`src/rtl/divider_scheduler_pkg.sv`:
```
// Shared types and constants for the divider scheduler: FSM state encoding
// and the fixed quotient reported when a request divides by zero.
package divider_scheduler_pkg;
    localparam int DATA_W = 8;
    localparam logic [DATA_W-1:0] DIV0_QUOTIENT = 8'hFF;

    typedef enum logic [1:0] {IDLE, START, WAIT, RESP} state_t;
endpackage

```
`src/rtl/divider_scheduler_rr_arbiter.sv`:
```
// Combinational round-robin arbiter: picks the first requester at or after the
// pointer (wrapping) and returns it both one-hot and as an index.
module rr_arbiter #(
    parameter  int NREQ = 4,
    localparam int IDW  = $clog2(NREQ)
) (
    input  logic [NREQ-1:0] i_req,
    input  logic [IDW-1:0]  i_ptr,
    output logic [NREQ-1:0] o_grant,
    output logic [IDW-1:0]  o_idx,
    output logic            o_any
);
    logic [IDW-1:0] w_rot [NREQ];

    // w_rot[k] is the requester index examined k-th in this cycle's priority order
    for (genvar gi = 0; gi < NREQ; gi++) begin : g_rot
        assign w_rot[gi] = IDW'((int'(i_ptr) + gi) % NREQ);
    end

    always_comb begin
        o_grant = '0;
        o_idx   = '0;
        o_any   = 1'b0;
        for (int k = 0; k < NREQ; k++) begin
            if (!o_any && i_req[w_rot[k]]) begin
                o_any            = 1'b1;
                o_idx            = w_rot[k];
                o_grant[w_rot[k]] = 1'b1;
            end
        end
    end
endmodule

```
`src/rtl/divider_scheduler.sv`:
```
// Shares one sequential 8-bit divider between NREQ requesters: round-robin grant,
// divider start/capture with timeout, held response until the consumer accepts.
module divider_scheduler
    import divider_scheduler_pkg::*;
#(
    parameter  int NREQ    = 4,
    parameter  int TIMEOUT = 15,
    localparam int IDW     = $clog2(NREQ),
    localparam int CW      = $clog2(TIMEOUT + 1)
) (
    input  logic                 clk,
    input  logic                 reset,
    input  logic [NREQ-1:0]      req_valid,
    output logic [NREQ-1:0]      req_ready,
    input  logic [8*NREQ-1:0]    req_numerator,
    input  logic [8*NREQ-1:0]    req_denominator,
    output logic                 resp_valid,
    input  logic                 resp_ready,
    output logic [IDW-1:0]       resp_id,
    output logic [DATA_W-1:0]    resp_quotient,
    output logic [DATA_W-1:0]    resp_remainder,
    output logic                 resp_div0,
    output logic                 resp_timeout,
    output logic                 busy,
    output logic                 div_start,
    output logic [DATA_W-1:0]    div_numerator,
    output logic [DATA_W-1:0]    div_denominator,
    input  logic [DATA_W-1:0]    div_quotient,
    input  logic [DATA_W-1:0]    div_remainder,
    input  logic                 div_ready
);
    state_t              r_state, w_state_next;
    logic [IDW-1:0]      r_ptr, w_ptr_next;
    logic [IDW-1:0]      r_id, w_id_next;
    logic [DATA_W-1:0]   r_num, w_num_next;
    logic [DATA_W-1:0]   r_den, w_den_next;
    logic [DATA_W-1:0]   r_q, w_q_next;
    logic [DATA_W-1:0]   r_r, w_r_next;
    logic                r_div0, w_div0_next;
    logic                r_tmo, w_tmo_next;
    logic [CW-1:0]       r_cnt, w_cnt_next;

    logic [DATA_W-1:0]   w_req_num [NREQ];
    logic [DATA_W-1:0]   w_req_den [NREQ];
    logic [NREQ-1:0]     w_grant;
    logic [IDW-1:0]      w_gidx;
    logic                w_any;

    for (genvar gi = 0; gi < NREQ; gi++) begin : g_unpack
        assign w_req_num[gi] = req_numerator[8*gi +: 8];
        assign w_req_den[gi] = req_denominator[8*gi +: 8];
    end

    rr_arbiter #(.NREQ(NREQ)) u_arb (
        .i_req   (req_valid),
        .i_ptr   (r_ptr),
        .o_grant (w_grant),
        .o_idx   (w_gidx),
        .o_any   (w_any)
    );

    always_ff @(posedge clk or posedge reset) begin
        if (reset) begin
            r_state <= IDLE;
            r_ptr   <= '0;
            r_id    <= '0;
            r_num   <= '0;
            r_den   <= '0;
            r_q     <= '0;
            r_r     <= '0;
            r_div0  <= 1'b0;
            r_tmo   <= 1'b0;
            r_cnt   <= '0;
        end else begin
            r_state <= w_state_next;
            r_ptr   <= w_ptr_next;
            r_id    <= w_id_next;
            r_num   <= w_num_next;
            r_den   <= w_den_next;
            r_q     <= w_q_next;
            r_r     <= w_r_next;
            r_div0  <= w_div0_next;
            r_tmo   <= w_tmo_next;
            r_cnt   <= w_cnt_next;
        end
    end

    always_comb begin
        w_state_next = r_state;
        w_ptr_next   = r_ptr;
        w_id_next    = r_id;
        w_num_next   = r_num;
        w_den_next   = r_den;
        w_q_next     = r_q;
        w_r_next     = r_r;
        w_div0_next  = r_div0;
        w_tmo_next   = r_tmo;
        w_cnt_next   = r_cnt;
        case (r_state)
            IDLE: begin
                if (w_any) begin
                    w_id_next   = w_gidx;
                    w_ptr_next  = (w_gidx == IDW'(NREQ - 1)) ? '0 : w_gidx + 1'b1;
                    w_num_next  = w_req_num[w_gidx];
                    w_den_next  = w_req_den[w_gidx];
                    w_cnt_next  = '0;
                    w_tmo_next  = 1'b0;
                    // A zero divisor never reaches the divider; answer straight away
                    if (w_req_den[w_gidx] == '0) begin
                        w_q_next     = DIV0_QUOTIENT;
                        w_r_next     = w_req_num[w_gidx];
                        w_div0_next  = 1'b1;
                        w_state_next = RESP;
                    end else begin
                        w_div0_next  = 1'b0;
                        w_state_next = START;
                    end
                end
            end
            START: w_state_next = WAIT;
            WAIT: begin
                if (div_ready) begin
                    w_q_next     = div_quotient;
                    w_r_next     = div_remainder;
                    w_state_next = RESP;
                end else if (r_cnt == CW'(TIMEOUT - 1)) begin
                    w_q_next     = '0;
                    w_r_next     = '0;
                    w_tmo_next   = 1'b1;
                    w_state_next = RESP;
                end else begin
                    w_cnt_next = r_cnt + 1'b1;
                end
            end
            RESP: begin
                if (resp_ready) begin
                    w_div0_next  = 1'b0;
                    w_tmo_next   = 1'b0;
                    w_state_next = IDLE;
                end
            end
            default: w_state_next = IDLE;
        endcase
    end

    assign req_ready       = (r_state == IDLE) ? w_grant : '0;
    assign busy            = (r_state != IDLE);
    assign resp_valid      = (r_state == RESP);
    assign div_start       = (r_state == START);
    assign div_numerator   = div_start ? r_num : '0;
    assign div_denominator = div_start ? r_den : '0;
    assign resp_id         = r_id;
    assign resp_quotient   = r_q;
    assign resp_remainder  = r_r;
    assign resp_div0       = r_div0;
    assign resp_timeout    = r_tmo;
endmodule
```
`config.mk`:
```
export PLATFORM = asap7
export DESIGN_NAME = divider_scheduler
export DESIGN_NICKNAME = d
export VERILOG_FILES = /design/src/rtl/divider_scheduler_pkg.sv /design/src/rtl/divider_scheduler_rr_arbiter.sv /design/src/rtl/divider_scheduler.sv
export SDC_FILE = /design/constraint.sdc
export NUM_CORES = 1
export LEC_CHECK = 0
export BUFFER_PORTS_ARGS = -buffer_cell BUFx2_ASAP7_75t_R
export CAP_MARGIN = 40
export CORE_MARGIN = 0.75
export CORE_UTILIZATION = 48
export CORNER = TC
export CTS_BUF_LIST = BUFx4_ASAP7_75t_R BUFx8_ASAP7_75t_R
export DETAILED_ROUTE_END_ITERATION = 8
export PLACE_DENSITY_LB_ADDON = 0.08
export SLEW_MARGIN = 20
export SYNTH_ARGS = -nofsm -noshare
export SYNTH_HDL_FRONTEND = slang
export SYNTH_SLANG_ARGS = --single-unit
```
`constraint.sdc`:
```
# times in ps, capacitances in fF
create_clock -name clk -period 410 [get_ports clk]
set_clock_uncertainty 5 [all_clocks]
set_input_delay 61.5 -clock clk [delete_from_list [all_inputs] [get_ports clk]]
set_output_delay 61.5 -clock clk [all_outputs]
set_load 0.5 [all_outputs]
```
==> results of run 1 <==
-- worst min-delay path, delay by kind of cell --
kind	cells	cell delay, ps
buffers and inverters	1	16
AOI/OAI and AO/OA	2	19
-- path summary, 6_finish.rpt --
kind	to	slack, ps	cells past startpoint
worst max-delay path	resp_remainder[6]	11	9
worst min-delay path	resp_quotient[6]	19	3
worst max register to register	resp_remainder[6]	11	9
worst min register to register	resp_remainder[1]	52	1
max in group asynchronous	r_num[3]	315	2
min in group asynchronous	r_cnt[3]	37	2
-- power breakdown --
group	switching, uW	internal (uW)
Clock	38.4	38.8
Combinational	261	265
Sequential	49.9	211
-- through the flow --
step | std cells | area (um^2) | total power [uW] | setup slack [ps] | TNS [ps]
floorplan | 396 | 48.6 | 688 | -8.20 | -35.8
global placement | 589 | 59.6 | 779 | 1.56 | 0
detailed placement | 589 | 59.6 | 786 | -4.25 | -32.6
CTS | 598 | 60.6 | 863 | 0.0898 | 0
global route | 600 | 60.8 | 902 | 0.537 | 0
finish | 600 | 60.8 | 864 | 11.0 | 0
-- timing repair --
action | 4_1_cts | 5_1_grt
setup endpoints to repair | 10 | 3
gates resized for setup | 0 | 1
setup buffers | 1 | 1
gates cloned | 0 | 1
pin swaps | 0 | 1
-- metal layers --
layer / track usage (%) / vias to the layer above
M1: - / 1523
M3: 19.1 / 244
M2: 22.0 / 2011
M6: 0 / 0
M7: 0 / -
M5: 2.92 / 0
M4: 3.52 / 59
-- layout by cell type, fill, tap and decap left out, types with 2 or more instances in the layout --
cell	instances
AND2x2	31
AND3x1	28
AO211x2	12
AO21x1	38
AO221x1	2
AO22x1	5
AOI211x1	4
AOI21x1	25
AOI22x1	8
BUFx2	130
BUFx3	12
BUFx4	7
BUFx6f	5
DFFASRHQNx1	44
INVx1	46
NAND2x1	11
NOR2x1	21
OA211x2	23
OA21x2	6
OA22x2	2
OAI21x1	5
OR3x1	8
TIEHIx1	44
XNOR2x2	2
-- cells by family after synthesis --
logic type / share of synthesized area (%)
buffers and inverters: 9.22
flip-flops: 35.8
AO/OA/AOI/OAI: 34.4
AND/OR/NAND/NOR: 19.9
XOR/XNOR: 0.688
other: 0.0938
-- layout make-up --
| type | count | area, um^2 | share of cell area, % |
|---|---|---|---|
| multi-input cells | 237 | 25.8 | 42.4 |
| tie cells | 44 | 1.92 | 3.16 |
| flip-flops and latches | 44 | 16.7 | 27.4 |
| well taps | 72 | 2.10 | 3.45 |
| repair buffers | 148 | 11.4 | 18.7 |
| inverters | 47 | 2.07 | 3.40 |
| clock buffers | 8 | 0.889 | 1.46 |
-- sequential cells by signal, indices dropped and copies added, names as in the netlist, 2 cells and up --
name and flops:
r_ptr 2, r_den 8, r_num 8, resp_id 2, resp_remainder 8, r_cnt 4
resp_quotient 8, r_state 2
==> results.tsv, run 1 <==
metric	value	unit
status	complete, no violations	
worst setup path category	flip-flop to flip-flop	
CP endpoint kind	flip-flop	
Peak VDD IR	3.67	mV
DRT antenna net count	0	
final count of pins violating max slew	0	
Cells after Synth	353	
Core Box Area	95.5	um^2
Area contributors post-synth	DFFASRHQNx1 36%, AO21x1 7.1%, AOI21x1 6.3%	
die area	129	um^2
Netlist Area Pre-Place	46.7	um^2
Hold Crit Class	input pin to flip-flop	
worst-skew pair later-pin latency	56	ps
Seq cells post-synth	44	
drt first-iter violations	113	
fin crit period	399	ps
Seq/Total Area, Yosys	35.8	%
Nets	615	
CP Max Fanout	13	
final WL	1.03	mm
Area growth syn-to-layout	30.3	%
Vias/cell	6.40	
CTS Buf Count	5	
die width	11.4	um
cts-stage hold buffer count	0	
hpwl dp	821	um
Critical-path top delay cell	DFFASRHQNx1	
Core Util, Final	63.7	%
clock sink total	44	
Synth Flop Type	DFFASRHQNx1	
vias in the first global route	3761	
Maximum Capacitance Violations	0	
FMAX	2510	MHz
Port Buffers	130	
GR Overflow Total	0	
Initial Utilization	48.8	%
routed length on M3	489	um
crit path cell chain	AO22x1 > BUFx6f > OA211x2 > AO211x2 > AO22x1 > OR5x1 > AO21x1 > BUFx6f > AOI22x1	
critical path arrival	432	ps
Synth top cells by count	47 x INVx1, 44 x DFFASRHQNx1, 38 x AO21x1, 31 x AND2x2, 28 x AND3x1	
clk slew on worst S/H paths	24	ps
Cell variety after synth	30	
# rows	36	
relative slew slack	36.1	%
clk buf depth	2	
H-Tree Depth	2	
Tightest Pin Transition	205	ps
average routed wire per standard cell	1.72	um
vias post-DR	3837	
Worst R2R Start	r_ptr[0]	
crit-path max cell delay	85	ps
RD Place Congestion	0.552	
Worst setup SP type	flip-flop	
gr usage total	9.70	%
delay-heaviest family, CP	compound AO/OA/AOI/OAI gates	
M4 WL	101	um
RSZ-0062 raised after global routing	no	
Ys Warns	1	
top-count cell post-synth	INVx1	
pin count of the biggest net entering global routing	45	
area leader, netlist	DFFASRHQNx1	
PD cells	14200	nW/um^2
share of cells above drive strength 1	44.7	%
first-pass GRT wire length	1.63	mm
final hold vios	0	
DRC violations left	0	
area share of the largest cell type after synthesis	35.8	%
Root Buffer	BUFx4	
worst path buffer plus inverter count	2	
Worst Path Required	443	ps
final period utilization	97.3	%
DRT M2 WL	400	um
Top Metal Used	M5	
async set-or-reset flop fraction in the synthesized netlist	100	%
first-pass iteration count of the detailed router	4	
Final setup viols	0	
die height	11.4	um
fillers	545	
TritonCTS clock tree	built	
P_leak	0.0426	uW
IO Pins	131	
hold_sp	div_quotient[6]	
n_diodes	0	
Fin Hold WS	19.1	ps
Synth Area per Inst	0.132	um^2
CP Launch Point	r_ptr[0]	
Power figures use the tool's default switching activity.
==> inputs of run 2 (changes only) <==
CORE_UTILIZATION = 55   (was 48)
SYNTH_HIERARCHICAL = 1   (was not set)
SYNTH_MINIMUM_KEEP_SIZE = 0   (was not set)
clock period = 470 ps   (was 410 ps; I/O delays follow)
==> results.tsv, run 2 <==
metric	value	unit
PD cells	12100	nW/um^2
Root Buffer	BUFx4	
CTS Buf Count	5	
area leader, netlist	DFFASRHQNx1	
worst setup path category	flip-flop to flip-flop	
relative slew slack	40.0	%
Initial Utilization	55.9	%
Core Box Area	84.8	um^2
Synth top cells by count	66 x INVx1, 51 x NAND2x1, 44 x DFFASRHQNx1, 38 x NOR2x1, 36 x OA211x2	
DRT M2 WL	339	um
GR Overflow Total	0	
hpwl dp	795	um
post-route setup TNS	0	ps
reg2reg end	resp_quotient[3]	
CP endpoint kind	flip-flop	
share of cells above drive strength 1	38.1	%
IO Pins	131	
top-count cell post-synth	INVx1	
final instance area	60.0	um^2
most frequent cells in the layout	130 x BUFx2, 65 x INVx1, 51 x NAND2x1	
routed length on M3	468	um
drt first-iter violations	95	
Hold Crit Depth	2	
final WL	979	um
worst-skew pair later-pin latency	56	ps
gr usage total	10.4	%
die height	10.8	um
Reg2Reg Setup Slack	19	ps
final hold vios	0	
critical path arrival	482	ps
Hold Crit Class	input pin to flip-flop	
Final setup viols	0	
Critical Path End	resp_quotient[3]	
Cell variety after synth	31	
Area growth syn-to-layout	26.6	%
Area contributors post-synth	DFFASRHQNx1 35%, NAND2x1 9.4%, OA211x2 8.9%	
final period utilization	95.9	%
Cells after Synth	377	
R2R depth	12	
Worst R2R Start	r_ptr[1]	
commonest non-fill, non-tap cell in the layout	BUFx2	
Top Metal Used	M5	
clk buf depth	2	
Synth Area per Inst	0.126	um^2
# rows	34	
Maximum Capacitance Violations	0	
Nets	629	
P_leak	0.0405	uW
Seq cells post-synth	44	
post-CTS setup buffer count	0	
die area	116	um^2
vias post-DR	3861	
pin count of the biggest net entering global routing	45	
die width	10.8	um
fin crit period	451	ps
Ys Warns	33	
Port Buffers	130	
DRT antenna net count	0	
Vias/cell	6.34	
average routed wire per standard cell	1.61	um
Peak VDD IR	4.31	mV
cts-stage hold buffer count	0	
async set-or-reset flop fraction in the synthesized netlist	100	%
RD Place Congestion	0.525	
dpl cells	602	
FMAX	2220	MHz
CP Max Fanout	21	
Non-Filler Instances	609	
Netlist Area Pre-Place	47.4	um^2
Seq/Total Area, Yosys	35.2	%
status	complete, no violations	
Synth Flop Type	DFFASRHQNx1	
Placed Area	59.1	um^2
Tightest Pin Transition	192	ps
Worst Path Required	502	ps
RSZ-0062 raised after global routing	no	
vias in the first global route	3638	
first-pass GRT wire length	1.58	mm
# resized after CTS	0	
n_diodes	0	
clock sink total	44	
M4 WL	123	um
CP Launch Point	r_ptr[1]	
Worst setup SP type	flip-flop	
clk slew on worst S/H paths	24	ps
final count of pins violating max slew	0	
first-pass iteration count of the detailed router	4	
DRC violations left	0	
TritonCTS clock tree	built	
area share of the largest cell type after synthesis	35.2	%
H-Tree Depth	2	
==> run 2: changes by cell type after synthesis, moves of 12 or more <==
cell | previous run | this run
AOI21x1 | 25 | 4
NAND2x1 | 11 | 51
AO21x1 | 38 | 18
AND2x2 | 31 | 4
NOR2x1 | 21 | 38
OA211x2 | 23 | 36
AO211x2 | 12 | 0
INVx1 | 47 | 66
==> run 2: cell type report <==
class                           count  area [um^2]
Tap cell                           68         1.98
Inverter                           69         3.16
Timing Repair Buffer              139         10.3
Clock buffer                        7        0.860
Fill cell                         483         24.8
Multi-Input combinational cell    238         25.0
Sequential cell                    44         16.7
Tie cell                           44         1.92
==> run 2: critical path: stages, from the launching register on <==
cell,delay [ps]
DFFASRHQNx1,59
INVx1,45
AO21x1,28
AO21x1,21
AOI22x1,16
BUFx6f,31
NAND2x1,17
OA211x2,31
OAI22x1,12
OR5x1,64
AO21x1,29
BUFx3,40
AOI22x1,25
==> run 2: logic make-up (layout without fill, tap and decap cells) <==
logic type | after synthesis | after routing | share of synthesized area, %
simple gates | 123 | 123 | 22.9
compound gates | 113 | 113 | 29.3
other cells | 1 | 44 | 0.0923
xor+xnor | 2 | 2 | 0.677
buf+inv | 94 | 215 | 11.8
flops | 44 | 44 | 35.2
==> run 2: metal layers <==
| metal | track usage, % | vias to the layer above |
|---|---|---|
| M5 | 2.86 | 0 |
| M6 | 0 | 0 |
| M4 | 3.89 | 70 |
| M2 | 23.2 | 1976 |
| M7 | 0 | - |
| M1 | - | 1539 |
| M3 | 21.0 | 276 |
==> run 2: metrics by stage <==
stage	util (%)	setup slack (ps)	power, uW	hold slack, ps
after global placement	69.7	28.5	658	51.9
final	70.8	19.4	727	22.9
after global routing	70.8	6.59	758	21.5
after detailed placement	69.7	23.5	665	52.2
after CTS	70.8	26.5	729	22.1
after floorplan	-	51.1	599	50.0
==> run 2: worst min-delay path by stage <==
| stage | from | to | slack [ps] |
|---|---|---|---|
| after floorplan | resp_quotient[0] | resp_quotient[0] | 50 |
| after global placement | resp_quotient[1] | resp_quotient[1] | 52 |
| after detailed placement | resp_quotient[5] | resp_quotient[5] | 52 |
| after CTS | resp_ready | r_state[1] | 22 |
| after global routing | resp_ready | r_state[1] | 22 |
| final | resp_ready | r_state[1] | 23 |
==> run 2: power by group <==
part           switching, uW  total [uW]  internal [uW]
registers               51.0         239            188
logic                    223         422            199
clock network           33.0        66.5           33.5
==> inputs of run 3 (changes only) <==
RECOVER_POWER = 25   (was not set)
==> results.tsv, run 3 (synthesis gave the netlist of run 2 again) <==
metric	value	unit
cts-stage hold buffer count	0	
Fin Hold WS	22.9	ps
Final setup viols	0	
CP endpoint kind	flip-flop	
IO Pins	131	
WP depth	12	
Root Buffer	BUFx4	
delay-heaviest family, CP	compound AO/OA/AOI/OAI gates	
PD cells	12100	nW/um^2
Peak VDD IR	4.31	mV
RD Place Congestion	0.525	
most used cell, CP	AO21x1	
R2R depth	12	
FMAX	2220	MHz
first-pass iteration count of the detailed router	4	
total power	727	uW
GR Overflow Total	0	
post-route setup TNS	0	ps
min setup slack post-route	19.4	ps
crit path cell chain	INVx1 > AO21x1 > AO21x1 > AOI22x1 > BUFx6f > NAND2x1 > OA211x2 > OAI22x1 > OR5x1 > AO21x1 > BUFx3 > AOI22x1	
share of cells above drive strength 1	37.9	%
dpl ws	23.5	ps
final count of pins violating max slew	45	
Logic pwr share	58.0	%
CTS Buf Count	5	
worst path buffer plus inverter count	3	
H-Tree Depth	2	
post-CTS setup buffer count	0	
average routed wire per standard cell	1.61	um
drt first-iter violations	95	
critical path arrival	482	ps
final hold vios	0	
Port Buffers	130	
Worst Path Required	502	ps
vias in the first global route	3638	
reg2reg end	resp_quotient[3]	
Worst setup SP type	flip-flop	
fin crit period	451	ps
Worst R2R Start	r_ptr[1]	
clk slew on worst S/H paths	24	ps
final period utilization	95.9	%
DRC violations left	0	
status	complete, but fails checks	
first-pass GRT wire length	1.58	mm
# rows	34	
RSZ-0062 raised after global routing	no	
CP Launch Point	r_ptr[1]	
Critical Path End	resp_quotient[3]	
CP Max Fanout	21	
Hold Crit Class	input pin to flip-flop	
die width	10.8	um
Sequential Power Share	32.8	%
n_diodes	0	
gr usage total	10.4	%
Tightest Pin Transition	369	ps
DRT antenna net count	0	
P_sw	307	uW
clk buf depth	2	
TritonCTS clock tree	built	
crit-path max cell delay	64	ps
final WL	979	um
hpwl dp	795	um
Maximum Capacitance Violations	0	
Vias/cell	6.34	
commonest non-fill, non-tap cell in the layout	BUFx2	
Clock power frac	9.1	%
Initial Utilization	55.9	%
Switching Share	42.1	%
internal power	421	uW
Critical-path top delay cell	OR5x1	
pin count of the biggest net entering global routing	45	
Core Box Area	84.8	um^2
Area growth syn-to-layout	26.6	%
# resized after CTS	0	
failing checks	slew limit	
vias post-DR	3861	
Nets	629	
die area	116	um^2
P_leak	0.0405	uW
Reg2Reg Setup Slack	19	ps
worst setup path category	flip-flop to flip-flop	
most frequent cells in the layout	130 x BUFx2, 66 x INVx1, 51 x NAND2x1	
worst-skew pair later-pin latency	56	ps
die height	10.8	um
clock sink total	44	
relative slew slack	-15.4	%
## run 3: cell count changes in the layout (fill, tap and decap cells not counted)
cell | previous run | this run
INVx1 | 65 | 66
INVx2 | 3 | 2
## run 3: layout make-up
class                      instances  area [um^2]
multi-input combinational        238         25.0
fill                             484         24.8
sequential                        44         16.7
timing repair buffer             139         10.3
inverter                          69         3.15
tap                               68         1.98
tie                               44         1.92
clock buffer                       7        0.860
## run 3: power by group through the flow
stage	logic, uW	clock network (uW)	registers [uW]
2_1_floorplan	369	0	230
3_3_place_gp	417	0	241
3_5_place_dp	423	0	242
4_1_cts	424	66.8	239
5_1_grt	445	69.8	243
6_report	422	66.5	239
## run 3: how the worst min path moves through the flow
stage | cells after the start | from | end | slack (ps)
floorplan | 1 | resp_quotient[0] | resp_quotient[0] | 50
global placement | 1 | resp_quotient[1] | resp_quotient[1] | 52
detailed placement | 1 | resp_quotient[5] | resp_quotient[5] | 52
CTS | 2 | resp_ready | r_state[1] | 22
global route | 2 | resp_ready | r_state[1] | 22
finish | 2 | resp_ready | r_state[1] | 23
## run 3: stage by stage
stage / cells / util, % / area [um^2]
after global placement: 602 / 69.7 / 59.1
after global routing: 609 / 70.7 / 60.0
after CTS: 609 / 70.8 / 60.0
after detailed placement: 602 / 69.7 / 59.1
final: 609 / 70.7 / 60.0
after floorplan: 420 / - / 49.3
## run 3: routing by layer
layer  wire (um)  share of wire, %  track usage [%]
M2           339                35             23.2
M3           468                48             21.0
M4           123                13             3.89
M5            47               4.8             2.86
M6             0                 0                0
M7             0                 0                0
